## src/rtl/eq_pkg.sv

```systemverilog
// rtl/eq_pkg.sv - shared constants and FSM encoding for the seven-band EQ mixer
package eq_pkg;
  localparam int NUM_BANDS  = 7;
  localparam int W          = 18;
  localparam int GAIN_W     = 8;
  localparam int GAIN_SHIFT = 7;
  localparam int GAIN_UNITY = 128;
  localparam int PROD_W     = W + GAIN_W + 1;
  localparam int ACC_W      = 30;
  localparam int AUDIO_MAX  = 131071;
  localparam int AUDIO_MIN  = -131072;

  typedef enum logic [1:0] {
    ST_IDLE = 2'd0,
    ST_MAC  = 2'd1,
    ST_SAT  = 2'd2
  } state_t;
endpackage

```

## src/rtl/band_mac.sv

```systemverilog
// rtl/band_mac.sv - registered signed multiply-accumulate shared across all bands
module band_mac
  import eq_pkg::*;
(
  input  logic                     clock,
  input  logic                     reset,
  input  logic                     i_clear,
  input  logic                     i_en,
  input  logic signed [W-1:0]      i_sample,
  input  logic [GAIN_W-1:0]        i_gain,
  output logic signed [ACC_W-1:0]  o_acc
);
  logic signed [GAIN_W:0]     w_gain_s;
  logic signed [PROD_W-1:0]   w_prod;
  logic signed [ACC_W-1:0]    r_acc;

  // Gain is unsigned; a zero MSB keeps the signed multiply from treating 255 as -1.
  assign w_gain_s = {1'b0, i_gain};
  assign w_prod   = i_sample * w_gain_s;

  always_ff @(posedge clock) begin
    if (reset || i_clear) begin
      r_acc <= '0;
    end else if (i_en) begin
      r_acc <= r_acc + ACC_W'(w_prod);
    end
  end

  assign o_acc = r_acc;
endmodule

```

## src/rtl/eq_band_mixer.sv

```systemverilog
// rtl/eq_band_mixer.sv - scales seven band samples by user gains and sums them into one saturated sample
module eq_band_mixer
  import eq_pkg::*;
(
  input  logic                 clock,
  input  logic                 reset,
  input  logic                 ready,
  input  logic signed [W-1:0]  band1,
  input  logic signed [W-1:0]  band2,
  input  logic signed [W-1:0]  band3,
  input  logic signed [W-1:0]  band4,
  input  logic signed [W-1:0]  band5,
  input  logic signed [W-1:0]  band6,
  input  logic signed [W-1:0]  band7,
  input  logic [GAIN_W-1:0]    gain1,
  input  logic [GAIN_W-1:0]    gain2,
  input  logic [GAIN_W-1:0]    gain3,
  input  logic [GAIN_W-1:0]    gain4,
  input  logic [GAIN_W-1:0]    gain5,
  input  logic [GAIN_W-1:0]    gain6,
  input  logic [GAIN_W-1:0]    gain7,
  input  logic                 mute,
  output logic signed [W-1:0]  audio_out,
  output logic                 out_valid,
  output logic                 overrun
);
  localparam logic signed [ACC_W-1:0] ACC_MAX = ACC_W'(AUDIO_MAX);
  localparam logic signed [ACC_W-1:0] ACC_MIN = ACC_W'(AUDIO_MIN);
  localparam logic signed [W-1:0]     OUT_MAX = W'(AUDIO_MAX);
  localparam logic signed [W-1:0]     OUT_MIN = W'(AUDIO_MIN);
  localparam logic [2:0]              LAST_IDX = 3'(NUM_BANDS - 1);

  logic signed [W-1:0]      w_band_in [NUM_BANDS];
  logic [GAIN_W-1:0]        w_gain_in [NUM_BANDS];
  logic signed [W-1:0]      r_band    [NUM_BANDS];
  logic [GAIN_W-1:0]        r_gain    [NUM_BANDS];
  logic                     r_mute;
  logic [2:0]               r_idx;
  state_t                   r_state;
  state_t                   w_next;
  logic                     w_snap;
  logic                     w_mac_en;
  logic                     w_out_load;
  logic signed [ACC_W-1:0]  w_acc;
  logic signed [ACC_W-1:0]  w_shift;
  logic signed [W-1:0]      w_result;

  assign w_band_in[0] = band1;
  assign w_band_in[1] = band2;
  assign w_band_in[2] = band3;
  assign w_band_in[3] = band4;
  assign w_band_in[4] = band5;
  assign w_band_in[5] = band6;
  assign w_band_in[6] = band7;
  assign w_gain_in[0] = gain1;
  assign w_gain_in[1] = gain2;
  assign w_gain_in[2] = gain3;
  assign w_gain_in[3] = gain4;
  assign w_gain_in[4] = gain5;
  assign w_gain_in[5] = gain6;
  assign w_gain_in[6] = gain7;

  always_ff @(posedge clock) begin
    if (reset) begin
      r_state <= ST_IDLE;
    end else begin
      r_state <= w_next;
    end
  end

  always_comb begin
    w_next     = r_state;
    w_snap     = 1'b0;
    w_mac_en   = 1'b0;
    w_out_load = 1'b0;
    case (r_state)
      ST_IDLE: begin
        if (ready) begin
          w_snap = 1'b1;
          w_next = ST_MAC;
        end
      end
      ST_MAC: begin
        w_mac_en = 1'b1;
        if (r_idx == LAST_IDX) w_next = ST_SAT;
      end
      ST_SAT: begin
        w_out_load = 1'b1;
        w_next     = ST_IDLE;
      end
      default: w_next = ST_IDLE;
    endcase
  end

  always_ff @(posedge clock) begin
    if (reset) begin
      for (int i = 0; i < NUM_BANDS; i++) begin
        r_band[i] <= '0;
        r_gain[i] <= '0;
      end
      r_mute <= 1'b0;
      r_idx  <= '0;
    end else begin
      if (w_snap) begin
        for (int i = 0; i < NUM_BANDS; i++) begin
          r_band[i] <= w_band_in[i];
          r_gain[i] <= w_gain_in[i];
        end
        r_mute <= mute;
        r_idx  <= '0;
      end else if (w_mac_en) begin
        r_idx <= r_idx + 3'd1;
      end
    end
  end

  band_mac u_band_mac (
    .clock    (clock),
    .reset    (reset),
    .i_clear  (w_snap),
    .i_en     (w_mac_en),
    .i_sample (r_band[r_idx]),
    .i_gain   (r_gain[r_idx]),
    .o_acc    (w_acc)
  );

  // Arithmetic shift floors toward -inf; clamp before narrowing to the output width.
  assign w_shift = w_acc >>> GAIN_SHIFT;

  always_comb begin
    w_result = w_shift[W-1:0];
    if (r_mute) begin
      w_result = '0;
    end else if (w_shift > ACC_MAX) begin
      w_result = OUT_MAX;
    end else if (w_shift < ACC_MIN) begin
      w_result = OUT_MIN;
    end
  end

  always_ff @(posedge clock) begin
    if (reset) begin
      audio_out <= '0;
      out_valid <= 1'b0;
      overrun   <= 1'b0;
    end else begin
      out_valid <= w_out_load;
      if (w_out_load) audio_out <= w_result;
      if (ready && (r_state != ST_IDLE)) overrun <= 1'b1;
    end
  end
endmodule

```

## config.mk

```make
export PLATFORM = ihp-sg13g2
export DESIGN_NAME = eq_band_mixer
export DESIGN_NICKNAME = d
export VERILOG_FILES = /design/src/rtl/eq_pkg.sv /design/src/rtl/band_mac.sv /design/src/rtl/eq_band_mixer.sv
export SDC_FILE = /design/constraint.sdc
export NUM_CORES = 1
export LEC_CHECK = 0
export BUFFER_PORTS_ARGS = -buffer_cell sg13g2_buf_2
export CORE_UTILIZATION = 55
export CTS_CLUSTER_SIZE = 8
export DETAILED_ROUTE_END_ITERATION = 10
export GPL_TIMING_DRIVEN = 0
export PLACE_DENSITY_LB_ADDON = 0.2
export SETUP_SLACK_MARGIN = 0.15
export SLEW_MARGIN = 0
export SYNTH_ARGS = -nofsm -noshare
export SYNTH_HDL_FRONTEND = slang
export SYNTH_SLANG_ARGS = --single-unit
```

## constraint.sdc

```tcl
create_clock -name clock -period 6.45 [get_ports clock]
set_input_delay 0.645 -clock clock [delete_from_list [all_inputs] [get_ports clock]]
set_output_delay 0.645 -clock clock [all_outputs]
set_load 0.05 [all_outputs]
```

==> results.md, run 1 <==
- CTS Root Buffer Type: buf_8
- Sequential cell area fraction in the yosys report: 33.4%
- Most common cell in the synthesized netlist: nand2_1
- Routability cong.: 0.561
- Number of port buffers: 204
- Worst Hold Class: reg2reg
- Area leader, netlist: dfrbpq_1
- # clock sinks: 241
- Clk buf depth: 3
- Actual slew at the worst max-slew pin: 0.342 ns
- Num tapcells: 0
- Share of cells above drive strength 1: 11.4%
- DR pass1 iterations: 7
- Syn_area_per_cell: 13.8 um^2
- Max-slew violation count: 0
- CTS clk-pin slew, worst paths: 0.03 ns
- Max-fanout violation count: 0
- Crit-path slowest cell: mux4_1
- Rows: 66
- Maximum clock frequency: 0.169 GHz
- Core Area: 63,100 um^2
- Initial antenna violation count: 0
- Setup Viol. Count Final: 0
- Max stage delay on crit path: 0.28 ns
- DRC violations left: 0
- Die span in y: 289 um
- Dpl cell area: 39,900 um^2
- Synth Cell Area: 35,400 um^2
- Mapped Cells: 2,554
- Synth area leaders: dfrbpq_1, xnor2_1, a22oi_1
- Drt wl/cell: 27.0 um
- H-tree levels: 3
- Starting density of the core: 56.0%
- Final Critical Period: 5.91 ns
- DRT iter0 DRCs: 1,211
- Crit Path Class: reg2reg
- Worst Skew: 0.0143 ns
- CP endpoint kind: flip-flop
- Status: finished, final reports clean
- Global-route usage over all layers: 13.1%
- Peak VDD IR: 1890 uV
- Worst skew pair latency: 0.30 ns
- Die ar.: 83,300 um^2
- Min Hold Slack: 0.289 ns
- Worst path arrival time: 6.09 ns
- Routed Antenna Nets: 0
- CTS tree: done
- Largest delay share family, worst path: buffers and inverters
- Main flop type after synthesis: dfrbpq_1
- Number of max-cap violations: 0
- Critical-path maximum fanout: 8
- Final hold vios: 0
- Vias per inst: 6.14
- Post-DP HPWL: 70,700 um
- Ys Warns: 3
- CTS Buf Count: 40
- Vias: 19.5k
- First-pass GRT wire length: 130,000 um
- # nets final: 3,363
- Max_slew headroom: 86.4%
- Crit start category: flip-flop
- RSZ-0062 raised after global routing: no
- Vias in the first global route: 18.9k
- Syn-to-layout area delta: 18.0%
- Static Leakage: 1560 nW
- Critical Path RT: 6.63 ns
- GRT overflow: 0
- WL final: 85,900 um
- Number of buffers and inverters on the critical path: 17
- Register bit count reported by yosys: 241
- Finished Cell Area: 41,700 um^2
- Fin crit share: 91.6%
- Die W: 289 um
- Post-synth top cells: nand2_1, dfrbpq_1, inv_1
- Post-synth cell types: 38
- Hold buffer count at cts: 0
- Share of the synthesized area in the top cell type: 33.4%
- Metal4 wire length: 6140 um
- P per Cell Area: 102 nW/um^2
- Largest net degree at the start of global routing: 9
- Boundary pin count: 206
- WL Metal3: 37,200 um
- Metal2 WL: 42,400 um
-- final timing paths --
| kind | from | endpoint | slack [ns] | cells past startpoint |
|---|---|---|---|---|
| max | flip-flop | u_band_mac.o_acc[27] | 0.54 | 40 |
| min | audio_out[9] | audio_out[9] | 0.29 | 2 |
| max reg2reg | flip-flop | u_band_mac.o_acc[27] | 0.54 | 40 |
| min reg2reg | audio_out[9] | audio_out[9] | 0.29 | 2 |
-- layer usage --
metal   vias up  global-route usage, %  share of wire (%)
Metal4       18                  0.876                7.2
Metal2     8849                   32.4                 49
Metal3      872                   20.5                 43
Metal5        -                      0               0.14
Metal1     9791                      -                  -
-- where the power goes --
group          internal (mW)  switching [mW]
clock                  0.845           0.461
sequential              2.14          0.0307
combinational          0.317           0.449
-- cells in the final DEF (no fill, tap or decap), types with 50 or more instances in the layout --
| cell type | count |
|---|---|
| a21oi_1 | 141 |
| a22oi_1 | 232 |
| buf_1 | 301 |
| buf_2 | 262 |
| dfrbpq_1 | 241 |
| inv_1 | 239 |
| mux2_1 | 86 |
| nand2_1 | 285 |
| nor2_1 | 180 |
| nor2b_1 | 50 |
| o21ai_1 | 163 |
| tiehi | 241 |
| xnor2_1 | 207 |
| xor2_1 | 74 |
-- worst register-to-register path, delay by kind of cell, from the launching register on --
kind,cells,stage delay (ns)
xor gates and xnor gates,7,1.08
buffers and inverters,17,2.19
muxes,1,0.28
DFF,1,0.18
and+or+nand+nor,9,1.28
AOI/OAI and AO/OA,6,0.81
-- layout make-up --
| cell class | instances | area, um^2 |
|---|---|---|
| Fill cell | 3251 | 21400 |
| Clock buffer | 42 | 1710 |
| Antenna cell | 1 | 5.44 |
| Timing Repair Buffer | 341 | 2880 |
| Buffer | 266 | 2550 |
| Sequential cell | 241 | 11800 |
| Inverter | 240 | 1320 |
| Clock inverter | 1 | 7.26 |
| Tie cell | 241 | 1750 |
| Multi-Input combinational cell | 1806 | 19700 |
-- flip-flops by register name (all words and copies together), names as in the netlist, named ones only --
name / flops
r_band: 126
r_gain: 56
u_band_mac.o_acc: 30
audio_out: 18
r_idx: 3
r_state: 2
out_valid: 1
overrun: 1
r_mute: 1
-- cell families after synthesis --
| logic type | share of synthesized area [%] |
|---|---|
| simple gates | 18.8 |
| compound gates | 18.1 |
| buf+inv | 10.9 |
| xor+xnor | 11.5 |
| flops | 33.4 |
| mux | 7.27 |
| other cells | 0.0205 |
-- what timing repair did --
action | in CTS | in global routing
setup endpoints to repair | 5 | 9
pin swaps | 0 | 5
gates resized for setup | 5 | 14
setup buffers | 0 | 5
-- metrics by stage --
step / util (%) / setup slack (ns) / TNS (ns) / power (mW) / std cells
5_1_grt: 66.1 / 0.165 / 0 / 4.37 / 3178
3_3_place_gp: 61.7 / 1.36 / 0 / 2.86 / 2998
6_report: 66.1 / 0.542 / 0 / 4.24 / 3179
2_1_floorplan: - / 1.95 / 0 / 2.69 / 2794
3_5_place_dp: 63.2 / -0.0125 / -0.0125 / 2.92 / 3130
4_1_cts: 66.0 / 0.205 / 0 / 4.22 / 3173
Power figures use the tool's default switching activity.
==> run 2: changes to the inputs <==
- CTS_BUF_LIST: unset -> sg13g2_buf_16
==> run 2 against run 1 <==
Utilization grew 0.30 points. Clock power up 9%. Total power up 2.9%. Clock skew fell by 0.0054 ns. Register-to-register slack is essentially flat. Sequential power hardly changed. Flip-flop and latch count unchanged. Routed wire length up 0.27%. Hold slack hardly changed. Combinational power is essentially flat.
==> results.md, run 2 (synthesis results as in run 1) <==
- Num tapcells: 0
- Vias in the first global route: 18.9k
- Worst Setup Slack, final: 0.552 ns
- Number of max-cap violations: 0
- Commonest cells after routing, fill and taps aside: buf_1, nand2_1, buf_2, dfrbpq_1, tiehi
- WL Metal3: 37,500 um
- P per Cell Area: 104 nW/um^2
- Final hold vios: 0
- # nets final: 3,363
- Crit start category: flip-flop
- WL final: 86,100 um
- CTS Root Buffer Type: buf_16
- Post-DP HPWL: 70,700 um
- Fin crit share: 91.4%
- Number of port buffers: 204
- Dpl ws: -0.0125 ns
- Grt Metal2 use: 32.5%
- Vias: 19.6k
- Metal4 usage: 0.830%
- Most used routing layer: Metal2
- Critical Path RT: 6.59 ns
- Crit Path Class: reg2reg
- Max-fanout violation count: 0
- Most common cell after layout, fill and taps aside: buf_1
- Die ar.: 83,300 um^2
- Largest register by flop count: r_band
- Worst path arrival time: 6.04 ns
- Maximum clock frequency: 0.170 GHz
- Core Area: 63,100 um^2
- DR pass1 iterations: 7
- Routed Antenna Nets: 0
- Metal3 Use GR: 20.5%
- CP endpoint kind: flip-flop
- Die W: 289 um
- Rows: 66
- Die span in y: 289 um
- CTS clk-pin slew, worst paths: 0.02 ns
- CTS tree: done
- # clock sinks: 241
- Setup Viol. Count Final: 0
- Final Critical Period: 5.90 ns
- CTS Buf Count: 40
- Worst Hold Class: reg2reg
- Vias per inst: 6.17
- Global-route usage over all layers: 13.1%
- Starting density of the core: 56.0%
- Boundary pin count: 206
- H-tree levels: 3
- Share of cells above drive strength 1: 11.4%
- Max reg flops: 126
- Tot Pwr: 4.36 mW
- Worst Skew: 0.00888 ns
- RSZ-0062 raised after global routing: no
- Metal4 wire length: 5870 um
- DRC violations left: 0
- Syn-to-layout area delta: 18.5%
- First-pass GRT wire length: 131,000 um
- Max stage delay on crit path: 0.27 ns
- Initial antenna violation count: 0
- GRT overflow: 0
- Crit-path slowest cell: mux4_1
- Largest net degree at the start of global routing: 9
- Max-slew violation count: 0
- Clk buf depth: 3
- Static Leakage: 1560 nW
- Status: finished, final reports clean
- DRT iter0 DRCs: 1,420
- Post-route core utilization: 66.4%
- Min Hold Slack: 0.289 ns
- Drt wl/cell: 27.1 um
- Worst skew pair latency: 0.26 ns
- Max_slew headroom: 85.7%
- Actual slew at the worst max-slew pin: 0.360 ns
- Peak VDD IR: 2040 uV
- Routability cong.: 0.561
- Metal2 WL: 42,700 um
- Critical-path maximum fanout: 8
-- run 2: cell count changes in the layout (fill, tap and decap cells not counted) --
cell	delta
buf_16	+9
buf_2	-2
buf_8	-9
buf_1	+2
-- run 2: worst paths after layout --
kind	cells after the start	end	start	slack, ns
worst max-delay path	40	u_band_mac.o_acc[27]	flip-flop	0.55
worst max register to register	40	u_band_mac.o_acc[27]	flip-flop	0.55
worst min-delay path	2	audio_out[9]	audio_out[9]	0.29
worst min register to register	2	audio_out[9]	audio_out[9]	0.29
-- run 2: repair_timing --
action / in CTS / in global routing
setup buffers: 0 / 5
hold buffers: 0 / 0
resized for setup: 5 / 12
pin swaps: 0 / 5
setup endpoints to repair: 5 / 8
-- run 2: layout make-up --
cell class                 count  area [um^2]
clock buffer                  42         1910
tie                          241         1750
fill                        3229        21200
clock inverter                 1         7.26
multi-input combinational   1806        19700
sequential                   241        11800
buffer                       266         2550
antenna                        1         5.44
timing repair buffer         341         2880
inverter                     240         1320
-- run 2: stage by stage --
step / setup TNS, ns / instance area [um^2] / instances
after floorplan: 0 / 37100 / 2794
after global placement: 0 / 39000 / 2998
after detailed placement: -0.0125 / 39900 / 3130
after CTS: 0 / 41800 / 3173
after global routing: 0 / 41900 / 3178
final: 0 / 41900 / 3179
-- run 2: report_power, final --
part	switching [mW]	internal, mW	total, mW
registers	0.0309	2.14	2.17
clock network	0.481	0.948	1.43
logic	0.449	0.317	0.766
total	0.961	3.40	4.36
-- run 2: layer usage --
layer   vias up  share of wire (%)
Metal1     9797                  -
Metal2     8927                 50
Metal3      854                 44
Metal4       21                6.8
Metal5        -               0.12
-- run 2: critical path: cells and delay by family, from the launching register on --
kind	cells	cell delay [ns]
compound gates	6	0.81
xor+xnor	7	1.08
buf+inv	17	2.17
flops	1	0.18
mux	1	0.27
simple gates	9	1.28
==> run 3: changes to the inputs <==
- BUFFER_PORTS_ARGS: -buffer_cell sg13g2_buf_2 -> -buffer_cell sg13g2_buf_4
- HOLD_SLACK_MARGIN: unset -> 0.15
==> run 3 against run 2 <==
Via count is 0.45% higher. Routed wire length is 1.7% higher. Non-clock buffer count is 3 higher. Count of clock-buffer cells in the layout stayed put. Sequential power hardly changed. Combinational power is 3.3% higher. Clock power hardly changed. Critical path type unchanged. Design area is 2.7% higher.
==> results.md, run 3 (synthesis results as in run 1) <==
- P per Cell Area: 102 nW/um^2
- Finished Cell Area: 43,000 um^2
- Max stage delay on crit path: 0.29 ns
- CTS Buf Count: 40
- Cells on worst reg2reg path: 42
- CP endpoint kind: flip-flop
- Status: finished, final reports clean
- Worst path arrival time: 6.14 ns
- Largest net degree at the start of global routing: 9
- Post-DP HPWL: 71,700 um
- CTS clk-pin slew, worst paths: 0.02 ns
- Maximum clock frequency: 0.167 GHz
- Final hold vios: 0
- Commonest cells after routing, fill and taps aside: buf_1, nand2_1, dfrbpq_1, tiehi, inv_1
- Peak VDD IR: 1950 uV
- Crit-path slowest cell: mux4_1
- Worst skew pair latency: 0.26 ns
- Global-route usage over all layers: 13.4%
- DRC violations left: 0
- Dpl cell area: 41,000 um^2
- Die ar.: 83,300 um^2
- Vias in the first global route: 18.9k
- Num tapcells: 0
- GRT overflow: 0
- Drt wl/cell: 27.5 um
- Fin crit share: 93.0%
- Core Area: 63,100 um^2
- Fill cells: 3,098
- Syn-to-layout area delta: 21.7%
- Max_slew headroom: 86.1%
- CTS tree: done
- Max reg flops: 126
- WL final: 87,500 um
- Static Leakage: 1530 nW
- Boundary pin count: 206
- Crit start category: flip-flop
- Max-slew violation count: 0
- TNS Setup: 0 ns
- Number of port buffers: 204
- CTS Root Buffer Type: buf_16
- Critical Path RT: 6.59 ns
- Crit Path Class: reg2reg
- Clk buf depth: 3
- Most frequent cell on the critical path: buf_2
- Worst Skew: 0.00727 ns
- Antenna cell count: 0
- Routability cong.: 0.569
- Die W: 289 um
- Die span in y: 289 um
- Critical-path maximum fanout: 8
- H-tree levels: 3
- Post-route core utilization: 68.2%
- RR Endpoint: u_band_mac.o_acc[27]
- Hold Crit Endpoint: audio_out[3]
- Setup Viol. Count Final: 0
- Area taken by multi-input logic gates: 19,700 um^2
- DR pass1 iterations: 5
- Vias: 19.7k
- Worst Hold Class: reg2reg
- Number of max-cap violations: 0
- # clock sinks: 241
- Rows: 66
- Vias per inst: 6.19
- WHS Path Cells: 2
- Hold Startpoint: audio_out[3]
- FF-to-FF setup slack: 0.45 ns
- FF+latch area: 11,800 um^2
- Share of cells above drive strength 1: 11.3%
- Final Critical Period: 6.00 ns
- Most common cell after layout, fill and taps aside: buf_1
- RSZ-0062 raised after global routing: yes
- Max-fanout violation count: 0
- Routed Antenna Nets: 0
- Starting density of the core: 56.0%
- Largest register by flop count: r_band
- Actual slew at the worst max-slew pin: 0.349 ns
- First-pass GRT wire length: 133,000 um
- DRT iter0 DRCs: 1,508
- Initial antenna violation count: 0
- # nets final: 3,366
## run 3: worst max path at each step
stage               slack, ns              endpoint       from
floorplan                1.95  u_band_mac.o_acc[27]  flip-flop
global placement         1.36  u_band_mac.o_acc[27]  flip-flop
detailed placement      -0.09  u_band_mac.o_acc[27]  flip-flop
CTS                      0.15  u_band_mac.o_acc[27]  flip-flop
global route             0.11  u_band_mac.o_acc[27]  flip-flop
finish                   0.45  u_band_mac.o_acc[27]  flip-flop
## run 3: final cells by class
class | instances | area share (%)
multi-input cells | 1806 | 45.8
flip-flops and latches | 241 | 27.4
repair buffers | 344 | 9.32
plain buffers | 266 | 5.92
clock buffers | 42 | 4.43
tie cells | 241 | 4.06
inverters | 240 | 3.06
clock inverters | 1 | 0.0126
## run 3: where the power goes
| group | total [mW] | internal (mW) | switching (mW) |
|---|---|---|---|
| Sequential | 2.17 | 2.14 | 0.0312 |
| Clock | 1.43 | 0.948 | 0.485 |
| Combinational | 0.791 | 0.342 | 0.449 |
## run 3: per-stage QoR
step                      instances  worst slack (ns)  power (mW)  hold WS (ns)
after floorplan                2794              1.95        2.69         0.285
after global placement         2998              1.36        2.89         0.282
after detailed placement       3130           -0.0931        2.95         0.289
after CTS                      3173             0.150        4.37         0.297
after global routing           3181             0.109        4.52         0.314
final                          3181             0.451        4.39         0.292
## run 3: worst max-delay path: cells and delay by family, from the launching register on
family / cells / cell delay, ns
multiplexers: 1 / 0.29
buffers and inverters: 17 / 2.22
AO/OA/AOI/OAI: 8 / 1.07
flip-flops: 1 / 0.18
AND/OR/NAND/NOR: 11 / 1.44
XOR/XNOR: 5 / 0.69
## run 3: per-layer routing
layer / vias up / part of all wire [%] / track usage (%) / wire (um)
Metal5: - / 0.053 / 0 / 46
Metal2: 8876 / 49 / 33.4 / 42800
Metal3: 982 / 43 / 20.4 / 37800
Metal4: 10 / 8.0 / 1.12 / 6970
Metal1: 9820 / - / - / -
## run 3: timing repair
item                                    CTS  global route
endpoints found under the setup margin    5            10
pin swaps                                 0             6
endpoints found under the hold margin     0             0
setup buffers                             0             8
resized for setup                         6            11
hold buffers                              0             0
